`src/rtl/div_pkg.sv`:
```
// rtl/div_pkg.sv - shared types and sizing for the iterative divider
package div_pkg;

    localparam int DIV_DEFAULT_WIDTH = 64;
    localparam int DIV_COUNT_W       = $clog2(DIV_DEFAULT_WIDTH);

    typedef enum logic [1:0] {
        IDLE,
        CALC,
        FIX,
        DONE
    } div_state_e;

    // Step counter width for an arbitrary operand width (never narrower than 1 bit).
    function automatic int div_count_w(input int width);
        return (width > 2) ? $clog2(width) : 1;
    endfunction

endpackage

```
`src/rtl/iter_divider_if.sv`:
```
// rtl/iter_divider_if.sv - operand and result handshakes of the iterative divider
interface iter_divider_if
    import div_pkg::*;
#(
    parameter int WIDTH = DIV_DEFAULT_WIDTH
) ();

    logic             in_valid;
    logic             in_ready;
    logic [WIDTH-1:0] dividend;
    logic [WIDTH-1:0] divisor;
    logic             is_signed;
    logic             out_valid;
    logic             out_ready;
    logic [WIDTH-1:0] quotient;
    logic [WIDTH-1:0] remainder;
    logic             div_by_zero;

    modport master (
        output in_valid, dividend, divisor, is_signed, out_ready,
        input  in_ready, out_valid, quotient, remainder, div_by_zero
    );

    modport slave (
        input  in_valid, dividend, divisor, is_signed, out_ready,
        output in_ready, out_valid, quotient, remainder, div_by_zero
    );

endinterface

```
`src/rtl/div_step.sv`:
```
// rtl/div_step.sv - one combinational restoring shift-and-subtract step
module div_step #(
    parameter int WIDTH = 64
) (
    input  logic [WIDTH-1:0] rem_i,
    input  logic             dvd_bit_i,
    input  logic [WIDTH-1:0] divisor_i,
    output logic [WIDTH-1:0] rem_o,
    output logic             q_bit_o
);

    logic [WIDTH:0] diff;

    // The partial remainder is always below the divisor, so the signed result
    // lies in (-divisor, divisor) and fits WIDTH+1 bits; diff[WIDTH] is its sign.
    assign diff    = {rem_i, dvd_bit_i} - {1'b0, divisor_i};
    assign q_bit_o = ~diff[WIDTH];
    assign rem_o   = q_bit_o ? diff[WIDTH-1:0] : {rem_i[WIDTH-2:0], dvd_bit_i};

endmodule

```
`src/rtl/iter_divider.sv`:
```
// rtl/iter_divider.sv - multi-cycle restoring divider, one quotient bit per clock
// Optional signed support and FIX state: ITER_DIVIDER_SIGNED_EN.
module iter_divider
    import div_pkg::*;
#(
    parameter int WIDTH = DIV_DEFAULT_WIDTH
) (
    input  logic          clk,
    input  logic          reset_n,
    iter_divider_if.slave bus
);

`ifdef ITER_DIVIDER_SIGNED_EN
    localparam bit SIGNED_EN = 1'b1;
`else
    localparam bit SIGNED_EN = 1'b0;
`endif
    localparam int            CW         = div_count_w(WIDTH);
    localparam logic [CW-1:0] LAST_COUNT = CW'(WIDTH - 1);

    div_state_e       state_q, state_d;
    logic [CW-1:0]    count_q, count_d;
    logic [WIDTH-1:0] rem_q, rem_d;
    logic [WIDTH-1:0] dvd_q, dvd_d;
    logic [WIDTH-1:0] dsr_q, dsr_d;
    logic             quo_neg_q, quo_neg_d;
    logic             rem_neg_q, rem_neg_d;
    logic             dbz_q, dbz_d;

    logic             accept;
    logic             divisor_zero;
    logic             signed_op;
    logic             dvd_neg;
    logic             dsr_neg;
    logic [WIDTH-1:0] step_rem;
    logic             step_q;

    assign accept       = bus.in_valid && bus.in_ready;
    assign divisor_zero = (bus.divisor == '0);
    assign signed_op    = SIGNED_EN && bus.is_signed;
    assign dvd_neg      = signed_op && bus.dividend[WIDTH-1];
    assign dsr_neg      = signed_op && bus.divisor[WIDTH-1];

    div_step #(.WIDTH(WIDTH)) u_step (
        .rem_i     (rem_q),
        .dvd_bit_i (dvd_q[WIDTH-1]),
        .divisor_i (dsr_q),
        .rem_o     (step_rem),
        .q_bit_o   (step_q)
    );

    always_ff @(posedge clk or negedge reset_n) begin
        if (!reset_n) begin
            state_q <= IDLE;
        end else begin
            state_q <= state_d;
        end
    end

    always_comb begin
        state_d = state_q;
        unique case (state_q)
            IDLE: if (accept) state_d = divisor_zero ? DONE : CALC;
            CALC: if (count_q == '0) state_d = SIGNED_EN ? FIX : DONE;
            FIX:  state_d = DONE;
            DONE: if (bus.out_ready) state_d = IDLE;
            default: state_d = IDLE;
        endcase
    end

    always_comb begin
        bus.in_ready  = (state_q == IDLE);
        bus.out_valid = (state_q == DONE);
    end

    // The working dividend register shifts quotient bits in from the LSB, so it
    // ends up holding the quotient and drives the result port directly.
    always_comb begin
        count_d   = count_q;
        rem_d     = rem_q;
        dvd_d     = dvd_q;
        dsr_d     = dsr_q;
        quo_neg_d = quo_neg_q;
        rem_neg_d = rem_neg_q;
        dbz_d     = dbz_q;
        unique case (state_q)
            IDLE: begin
                if (accept) begin
                    dbz_d = divisor_zero;
                    dsr_d = dsr_neg ? -bus.divisor : bus.divisor;
                    if (divisor_zero) begin
                        dvd_d     = '1;
                        rem_d     = bus.dividend;
                        quo_neg_d = 1'b0;
                        rem_neg_d = 1'b0;
                    end else begin
                        dvd_d     = dvd_neg ? -bus.dividend : bus.dividend;
                        rem_d     = '0;
                        quo_neg_d = dvd_neg ^ dsr_neg;
                        rem_neg_d = dvd_neg;
                        count_d   = LAST_COUNT;
                    end
                end
            end
            CALC: begin
                rem_d   = step_rem;
                dvd_d   = {dvd_q[WIDTH-2:0], step_q};
                count_d = (count_q == '0) ? '0 : count_q - CW'(1);
            end
            FIX: begin
                if (quo_neg_q) dvd_d = -dvd_q;
                if (rem_neg_q) rem_d = -rem_q;
            end
            default: ;
        endcase
    end

    always_ff @(posedge clk or negedge reset_n) begin
        if (!reset_n) begin
            count_q   <= '0;
            rem_q     <= '0;
            dvd_q     <= '0;
            dsr_q     <= '0;
            quo_neg_q <= 1'b0;
            rem_neg_q <= 1'b0;
            dbz_q     <= 1'b0;
        end else begin
            count_q   <= count_d;
            rem_q     <= rem_d;
            dvd_q     <= dvd_d;
            dsr_q     <= dsr_d;
            quo_neg_q <= quo_neg_d;
            rem_neg_q <= rem_neg_d;
            dbz_q     <= dbz_d;
        end
    end

    assign bus.quotient    = dvd_q;
    assign bus.remainder   = rem_q;
    assign bus.div_by_zero = dbz_q;

endmodule
```
`src/flat_wrapper.sv`:
```
// flat-port wrapper written by rule: the top's interface ports become plain ports
module iter_divider_flat import div_pkg::*;
#(
    parameter int WIDTH = DIV_DEFAULT_WIDTH
)
  (clk, reset_n, bus_in_valid, bus_dividend, bus_divisor, bus_is_signed, bus_out_ready, bus_in_ready, bus_out_valid, bus_quotient, bus_remainder, bus_div_by_zero);
  iter_divider_if #(.WIDTH(WIDTH)) bus_i ();
  input  logic clk;
  input  logic reset_n;
  input wire logic [$bits(bus_i.in_valid)-1:0] bus_in_valid;
  input wire logic [$bits(bus_i.dividend)-1:0] bus_dividend;
  input wire logic [$bits(bus_i.divisor)-1:0] bus_divisor;
  input wire logic [$bits(bus_i.is_signed)-1:0] bus_is_signed;
  input wire logic [$bits(bus_i.out_ready)-1:0] bus_out_ready;
  output wire logic [$bits(bus_i.in_ready)-1:0] bus_in_ready;
  output wire logic [$bits(bus_i.out_valid)-1:0] bus_out_valid;
  output wire logic [$bits(bus_i.quotient)-1:0] bus_quotient;
  output wire logic [$bits(bus_i.remainder)-1:0] bus_remainder;
  output wire logic [$bits(bus_i.div_by_zero)-1:0] bus_div_by_zero;
  assign bus_i.in_valid = bus_in_valid;
  assign bus_i.dividend = bus_dividend;
  assign bus_i.divisor = bus_divisor;
  assign bus_i.is_signed = bus_is_signed;
  assign bus_i.out_ready = bus_out_ready;
  assign bus_in_ready = bus_i.in_ready;
  assign bus_out_valid = bus_i.out_valid;
  assign bus_quotient = bus_i.quotient;
  assign bus_remainder = bus_i.remainder;
  assign bus_div_by_zero = bus_i.div_by_zero;
  iter_divider #(.WIDTH(WIDTH)) u_core (.clk(clk), .reset_n(reset_n), .bus(bus_i));
endmodule
```
`config.mk`:
```
export PLATFORM = asap7
export DESIGN_NAME = iter_divider_flat
export DESIGN_NICKNAME = d
export VERILOG_FILES = /design/src/rtl/div_pkg.sv /design/src/rtl/iter_divider_if.sv /design/src/rtl/div_step.sv /design/src/rtl/iter_divider.sv /design/src/flat_wrapper.sv
export SDC_FILE = /design/constraint.sdc
export NUM_CORES = 1
export LEC_CHECK = 0
export ABC_AREA = 1
export BUFFER_PORTS_ARGS = -buffer_cell BUFx3_ASAP7_75t_R
export CAP_MARGIN = 0
export CORE_UTILIZATION = 30
export CORNER = BC
export DETAILED_ROUTE_END_ITERATION = 16
export MAX_ROUTING_LAYER = M5
export SETUP_SLACK_MARGIN = 2.0
export SYNTH_ARGS = -nofsm -noshare
export SYNTH_HDL_FRONTEND = slang
export SYNTH_SLANG_ARGS = --single-unit
```
`constraint.sdc`:
```
# times in ps, capacitances in fF
create_clock -name clk -period 345 [get_ports clk]
set_input_delay 51.75 -clock clk [delete_from_list [all_inputs] [get_ports clk]]
set_output_delay 51.75 -clock clk [all_outputs]
set_load 1 [all_outputs]
```
Word level (Yosys, flattened, before mapping)
Index checks and enable logic that the tools add are counted.

word-level totals
  flip-flop bits (word level) = 201
  input port bits = 133
  word-level logic and storage cells = 43

cells by class
  add/subtract/negate cells = 2
  equality and inequality tests = 7
  muxes and demuxes = 16
  bitwise gates (word level) = 2
  reductions and logical operators = 10

operators by type and width
  cell                                                                 count
  64-bit two-way mux                                                   5
  64-bit case mux with 2 select lines                                  2
  65-bit by 64-bit subtractor with 65-bit output                       1
  64-bit logical NOT                                                   1
  6-bit two-way mux                                                    3
  6-bit case mux with 2 select lines                                   1
  3-bit AND reduction                                                  3
  2-bit two-way mux                                                    4
  2-bit case mux with 4 select lines                                   1
  6-bit logical NOT                                                    1
  2-bit != test (second input constant)                                3
  6-bit by 1-bit subtractor with 6-bit output (second input constant)  1
  2-bit == test (second input constant)                                2
  3-bit nonzero test                                                   1
  2-bit by 1-bit == test with 1-bit output (second input constant)     1
  2-bit logical NOT                                                    1
  2-bit by 1-bit != test with 1-bit output (second input constant)     1
  1-bit NOT                                                            2
  2-bit AND reduction                                                  1
  2-bit nonzero test                                                   1
  1-bit logical AND                                                    1

Depth between registers and ports, before layout
  depth after elaboration = 4
  depth in mapped cells = 17
  mapped depth without buffers = 16

Cells and area by module
Synthesis repeated with hierarchy kept, for this count alone.

unflattened totals
  cells, all modules = 2563
  area, all modules = 301.864 um2

modules (own cells, without submodules)
  module        times used  cells each  area an instance (um2)  sequential area each (um2)
  iter_divider  1           1175        162.888                 76.195
  div_step      1           1388        138.977                 0.000

Least setup slack after synthesis
No wires, ideal clock.

  path type = register to register
  start = register u_core.dvd_q[63] (netlist: u_core.bus.quotient[63])
  end = register u_core.rem_q[23] (netlist: u_core.bus.remainder[23])
  setup time = 15.1 ps
  arrival time = 297.1 ps
  data required time = 329.9 ps
  slack = 32.9 ps
  stages on the path, launching flop included = 18
  cell sequence = DFFASRHQNx1 -> INVx1 -> NOR2x1 -> FAx1 -> INVx1 -> NOR2x1 -> OAI21x1 -> OAI21x1 -> NAND2x1 -> AOI21x1 -> OAI21x1 -> NAND3x2 -> NAND2x2 -> BUFx12f -> BUFx12f -> NAND2x2 -> NAND2x1 -> AOI21x1

between the ends
  longest elaborated chain between the ends = 3

ends and longest elaborated chain
  element                                         line                 RTL
  from (decl)                                     iter_divider.sv:24   logic [WIDTH-1:0] dvd_q, dvd_d;
  from (signal assigned)                          iter_divider.sv:130  dvd_q <= dvd_d;
  65-bit by 64-bit subtractor with 65-bit output  div_step.sv:16       assign diff = {rem_i, dvd_bit_i} - {1'b0, divisor_i};
  64-bit two-way mux                              div_step.sv:18       assign rem_o = q_bit_o ? diff[WIDTH-1:0] : {rem_i[WIDTH-2:0], dvd_bit_i};
  64-bit case mux with 2 select lines             iter_divider.sv:86   unique case (state_q)
  to (signal assigned)                            iter_divider.sv:129  rem_q <= rem_d;
  to (decl)                                       iter_divider.sv:23   logic [WIDTH-1:0] rem_q, rem_d;

Every way passes these cells.
A chain may end at the register's enable or synchronous reset.

Worst setup path after layout
  start = register u_core.dvd_q[63] (netlist: u_core.bus.quotient[63])
  end = register u_core.rem_q[3] (netlist: u_core.bus.remainder[3])

The elaborated chain is that of the path after synthesis.

==> impl_metrics.py <==
metrics = {
    "outcome": {
        "status": "finished, final reports clean",
    },
    "worst_setup_path": {
        "critPathMaxFanout": 12,
        "crit_top_cell": "AOI21x1",
        "criticalPathCategory": "flop to flop",
        "worstPathBufferInverterCount": 4,
        "r2r_cells": 17,
        "start_kind": "flop",
        "critical_path.cell_chain": "INVx1, NOR2x1, FAx1, BUFx3, NAND2x1, AOI21x1, NAND2x1, AOI21x1, OAI21x1, AOI21x1, OAI21x1, NAND2x2, BUFx3, BUFx3, AOI21x1, NAND2x1, AOI21x1",
        "r2r_start": "u_core.bus.quotient[63]",
        "reg2reg_to": "u_core.bus.remainder[3]",
        "crit_family": "compound AO/OA/AOI/OAI gates",
        "critPathMaxStageDelay_ps": 43,
        "cp.required_ps": 394,
        "reg2reg_slack_ps": 17,
        "crit_arrival_ps": 377,
        "crit_path_top_delay_cell": "DFFASRHQNx1",
        "end_kind": "flop",
    },
    "synthesis": {
        "synth-seq-area-share_pct": 26.5,
        "synthCells": 2387,
        "synth.distinct_cells": 37,
        "yosys_register_bits": 201,
        "avgSynthCellArea_um2": 0.120,
        "yosys_warnings": 1,
        "synth_top_area_share_pct": 26.5,
        "netlist_area_um2": 287,
        "synth_area_leaders": "DFFASRHQNx1 (27%), NAND2x1 (12%), AOI21x1 (12%)",
        "synth_top_cell_by_area": "DFFASRHQNx1",
    },
    "final_layout": {
        "final_common_cell": "NAND2x1",
        "diodes": 0,
        "drive_gt1_share_pct": 29.8,
        "syn_to_final_growth_pct": 16.7,
        "nNetsFinal": 3009,
        "final_cell_mix": "NAND2x1 (373), INVx1 (330), BUFx3 (328), AOI21x1 (286), NOR2x1 (275)",
    },
    "placement": {
        "portBuffers": 262,
        "dp_hpwl_um": 6390,
        "gp_congestion": 0.665,
    },
    "route": {
        "ant_nets": 0,
        "routedWlPerCell_um": 2.45,
        "dr.pass1.iters": 4,
        "drt_iter0_markers": 311,
        "vias_per_cell": 6.79,
        "drcViolationCount": 0,
        "dr_total_vias": 21500,
        "wirelength_um": 7770,
    },
    "grt": {
        "grt_pass1_wl_um": 11500,
        "grt_util_m2_pct": 21.0,
        "gr-usage-m3_pct": 17.0,
        "grt_overflow_total": 0,
        "grt_start_max_net_pins": 70,
        "grtUsagem4_pct": 1.76,
        "grt_pass1_vias": 19600,
        "busiest_layer": "M2",
        "grt_util_all_layers_pct": 11.1,
    },
    "cts": {
        "cts.sinks": 201,
        "cts_buffers": 14,
        "cts_htree_levels": 1,
        "cts_tree": "done",
        "cts_buffer_depth": 3,
        "clockRootBuffer": "BUFx8",
        "clk_pin_slew_worst_paths_ps": 18,
        "clk_latency_ps": 68,
    },
    "hold_path": {
        "hold_path_depth": 3,
        "hold_class": "input port to flop",
        "hold_start": "bus_divisor[51]",
        "hold_end": "u_core.dsr_q[51]",
    },
    "timing": {
        "period_share_pct": 95.1,
        "setup_viol": 0,
        "skew_ps": 6.10,
        "max_freq_mhz": 3050,
        "max-slew-margin-rel_pct": 52.6,
        "finalSetupTns_ps": 0,
        "tightest_slew_ps": 152,
        "rsz0062_at_grt": "no",
        "hold_viol": 0,
        "finalCriticalPeriod_ps": 328,
        "drv_slew": 0,
    },
    "floorplanning": {
        "die_h_um": 32.9,
        "rows": 114,
        "die_w_um": 32.9,
        "initial_core_util_pct": 30.2,
        "core_um2": 951,
        "die_area_um2": 1080,
        "io_pins": 264,
    },
    "flow_run": {
        "maxCapViolations": 0,
    },
}
[layout make-up]
cell class,instances,area [um2]
inverter,370,16.9
multi-input combinational,1707,185
tap,286,8.34
timing repair buffer,380,34.0
clock inverter,5,0.933
tie,201,8.79
fill,4941,616
sequential,201,76.2
clock buffer,18,4.86
[cell usage after synthesis]
cell	count
BUFx5	2
FAx1	1
NOR2x2	18
NAND2x1	386
AOI211x1	2
BUFx3	15
XNOR2x2	60
BUFx12f	6
OAI22x1	2
NAND3x2	1
NOR2x1	275
INVx1	331
XOR2x2	75
AND2x4	1
INVx4	1
AO22x2	1
BUFx6f	3
OAI21x1	152
OR2x2	1
AOI21x1	286
AOI22x1	65
NOR3x1	5
NAND3x1	5
OR4x1	21
INVx3	4
INVx2	34
BUFx4f	3
AND2x2	26
OA21x2	168
TIEHIx1	1
DFFASRHQNx1	201
AO21x1	58
BUFx2	79
NAND2x2	52
XNOR2x1	3
AO32x1	1
AND3x1	42
[kinds of logic (layout without fill, tap and decap cells)]
kind of cell / count (synthesis) / count (layout) / synth area share [%]
AO/OA/AOI/OAI: 735 / 735 / 29.2
XOR/XNOR: 138 / 138 / 7.73
adder cells (fa/ha/maj): 1 / 1 / 0.0711
buffers and inverters: 478 / 773 / 9.23
flip-flops: 201 / 201 / 26.5
other: 1 / 201 / 0.0152
AND/OR/NAND/NOR: 833 / 833 / 27.3
[metrics by stage]
| step | setup slack (ps) | hold slack (ps) | std cells | instance area [um2] | utilization (%) |
|---|---|---|---|---|---|
| global placement | 16.5 | 39.9 | 3097 | 325 | 34.1 |
| detailed placement | 12.3 | 39.9 | 3097 | 325 | 34.1 |
| floorplan | 32.9 | 34.8 | 2587 | 296 | - |
| CTS | 7.61 | 1.29 | 3153 | 333 | 35.0 |
| finish | 16.7 | 4.06 | 3168 | 335 | 35.2 |
| global route | 0.878 | 0.225 | 3168 | 335 | 35.2 |
[worst max-delay path by stage]
stage / start / to / slack [ps] / depth (start not counted)
after floorplan: u_core.bus.quotient[63] / u_core.bus.remainder[23] / 33 / 17
after global placement: u_core.bus.quotient[63] / u_core.bus.remainder[34] / 16 / 16
after detailed placement: u_core.bus.quotient[63] / u_core.bus.remainder[34] / 12 / 16
after CTS: u_core.bus.quotient[63] / u_core.bus.remainder[34] / 8 / 16
after global routing: u_core.bus.quotient[63] / u_core.bus.remainder[3] / 0.9 / 17
final: u_core.bus.quotient[63] / u_core.bus.remainder[3] / 17 / 17
[tightest hold or removal path: stages]
cell	delay, ps
BUFx3	10
AND3x1	11
AO21x1	12
[layer usage]
layer | vias up | share of wire [%] | wire length [um]
M7 | - | 0 | 0
M1 | 8357 | - | -
M4 | 176 | 6.9 | 539
M3 | 907 | 48 | 3690
M2 | 12100 | 42 | 3300
M6 | 0 | 0 | 0
M5 | 0 | 3.0 | 235
[flip-flops by register name, indices dropped and copies added (netlist names)]
signal / count
u_core.bus.div_by_zero: 1
u_core.bus.quotient: 64
u_core.bus.remainder: 64
u_core.count_q: 6
u_core.dsr_q: 64
u_core.state_q: 2
[what timing repair did]
action	4_1_cts	5_1_grt
setup endpoints to repair	0	46
resized for setup	0	20
hold buffers	33	0
endpoints found under the hold margin	34	0
setup buffers	0	14
Power is not shown: default switching activity piles up to over one toggle a cycle in this logic, so the estimate is an artifact.
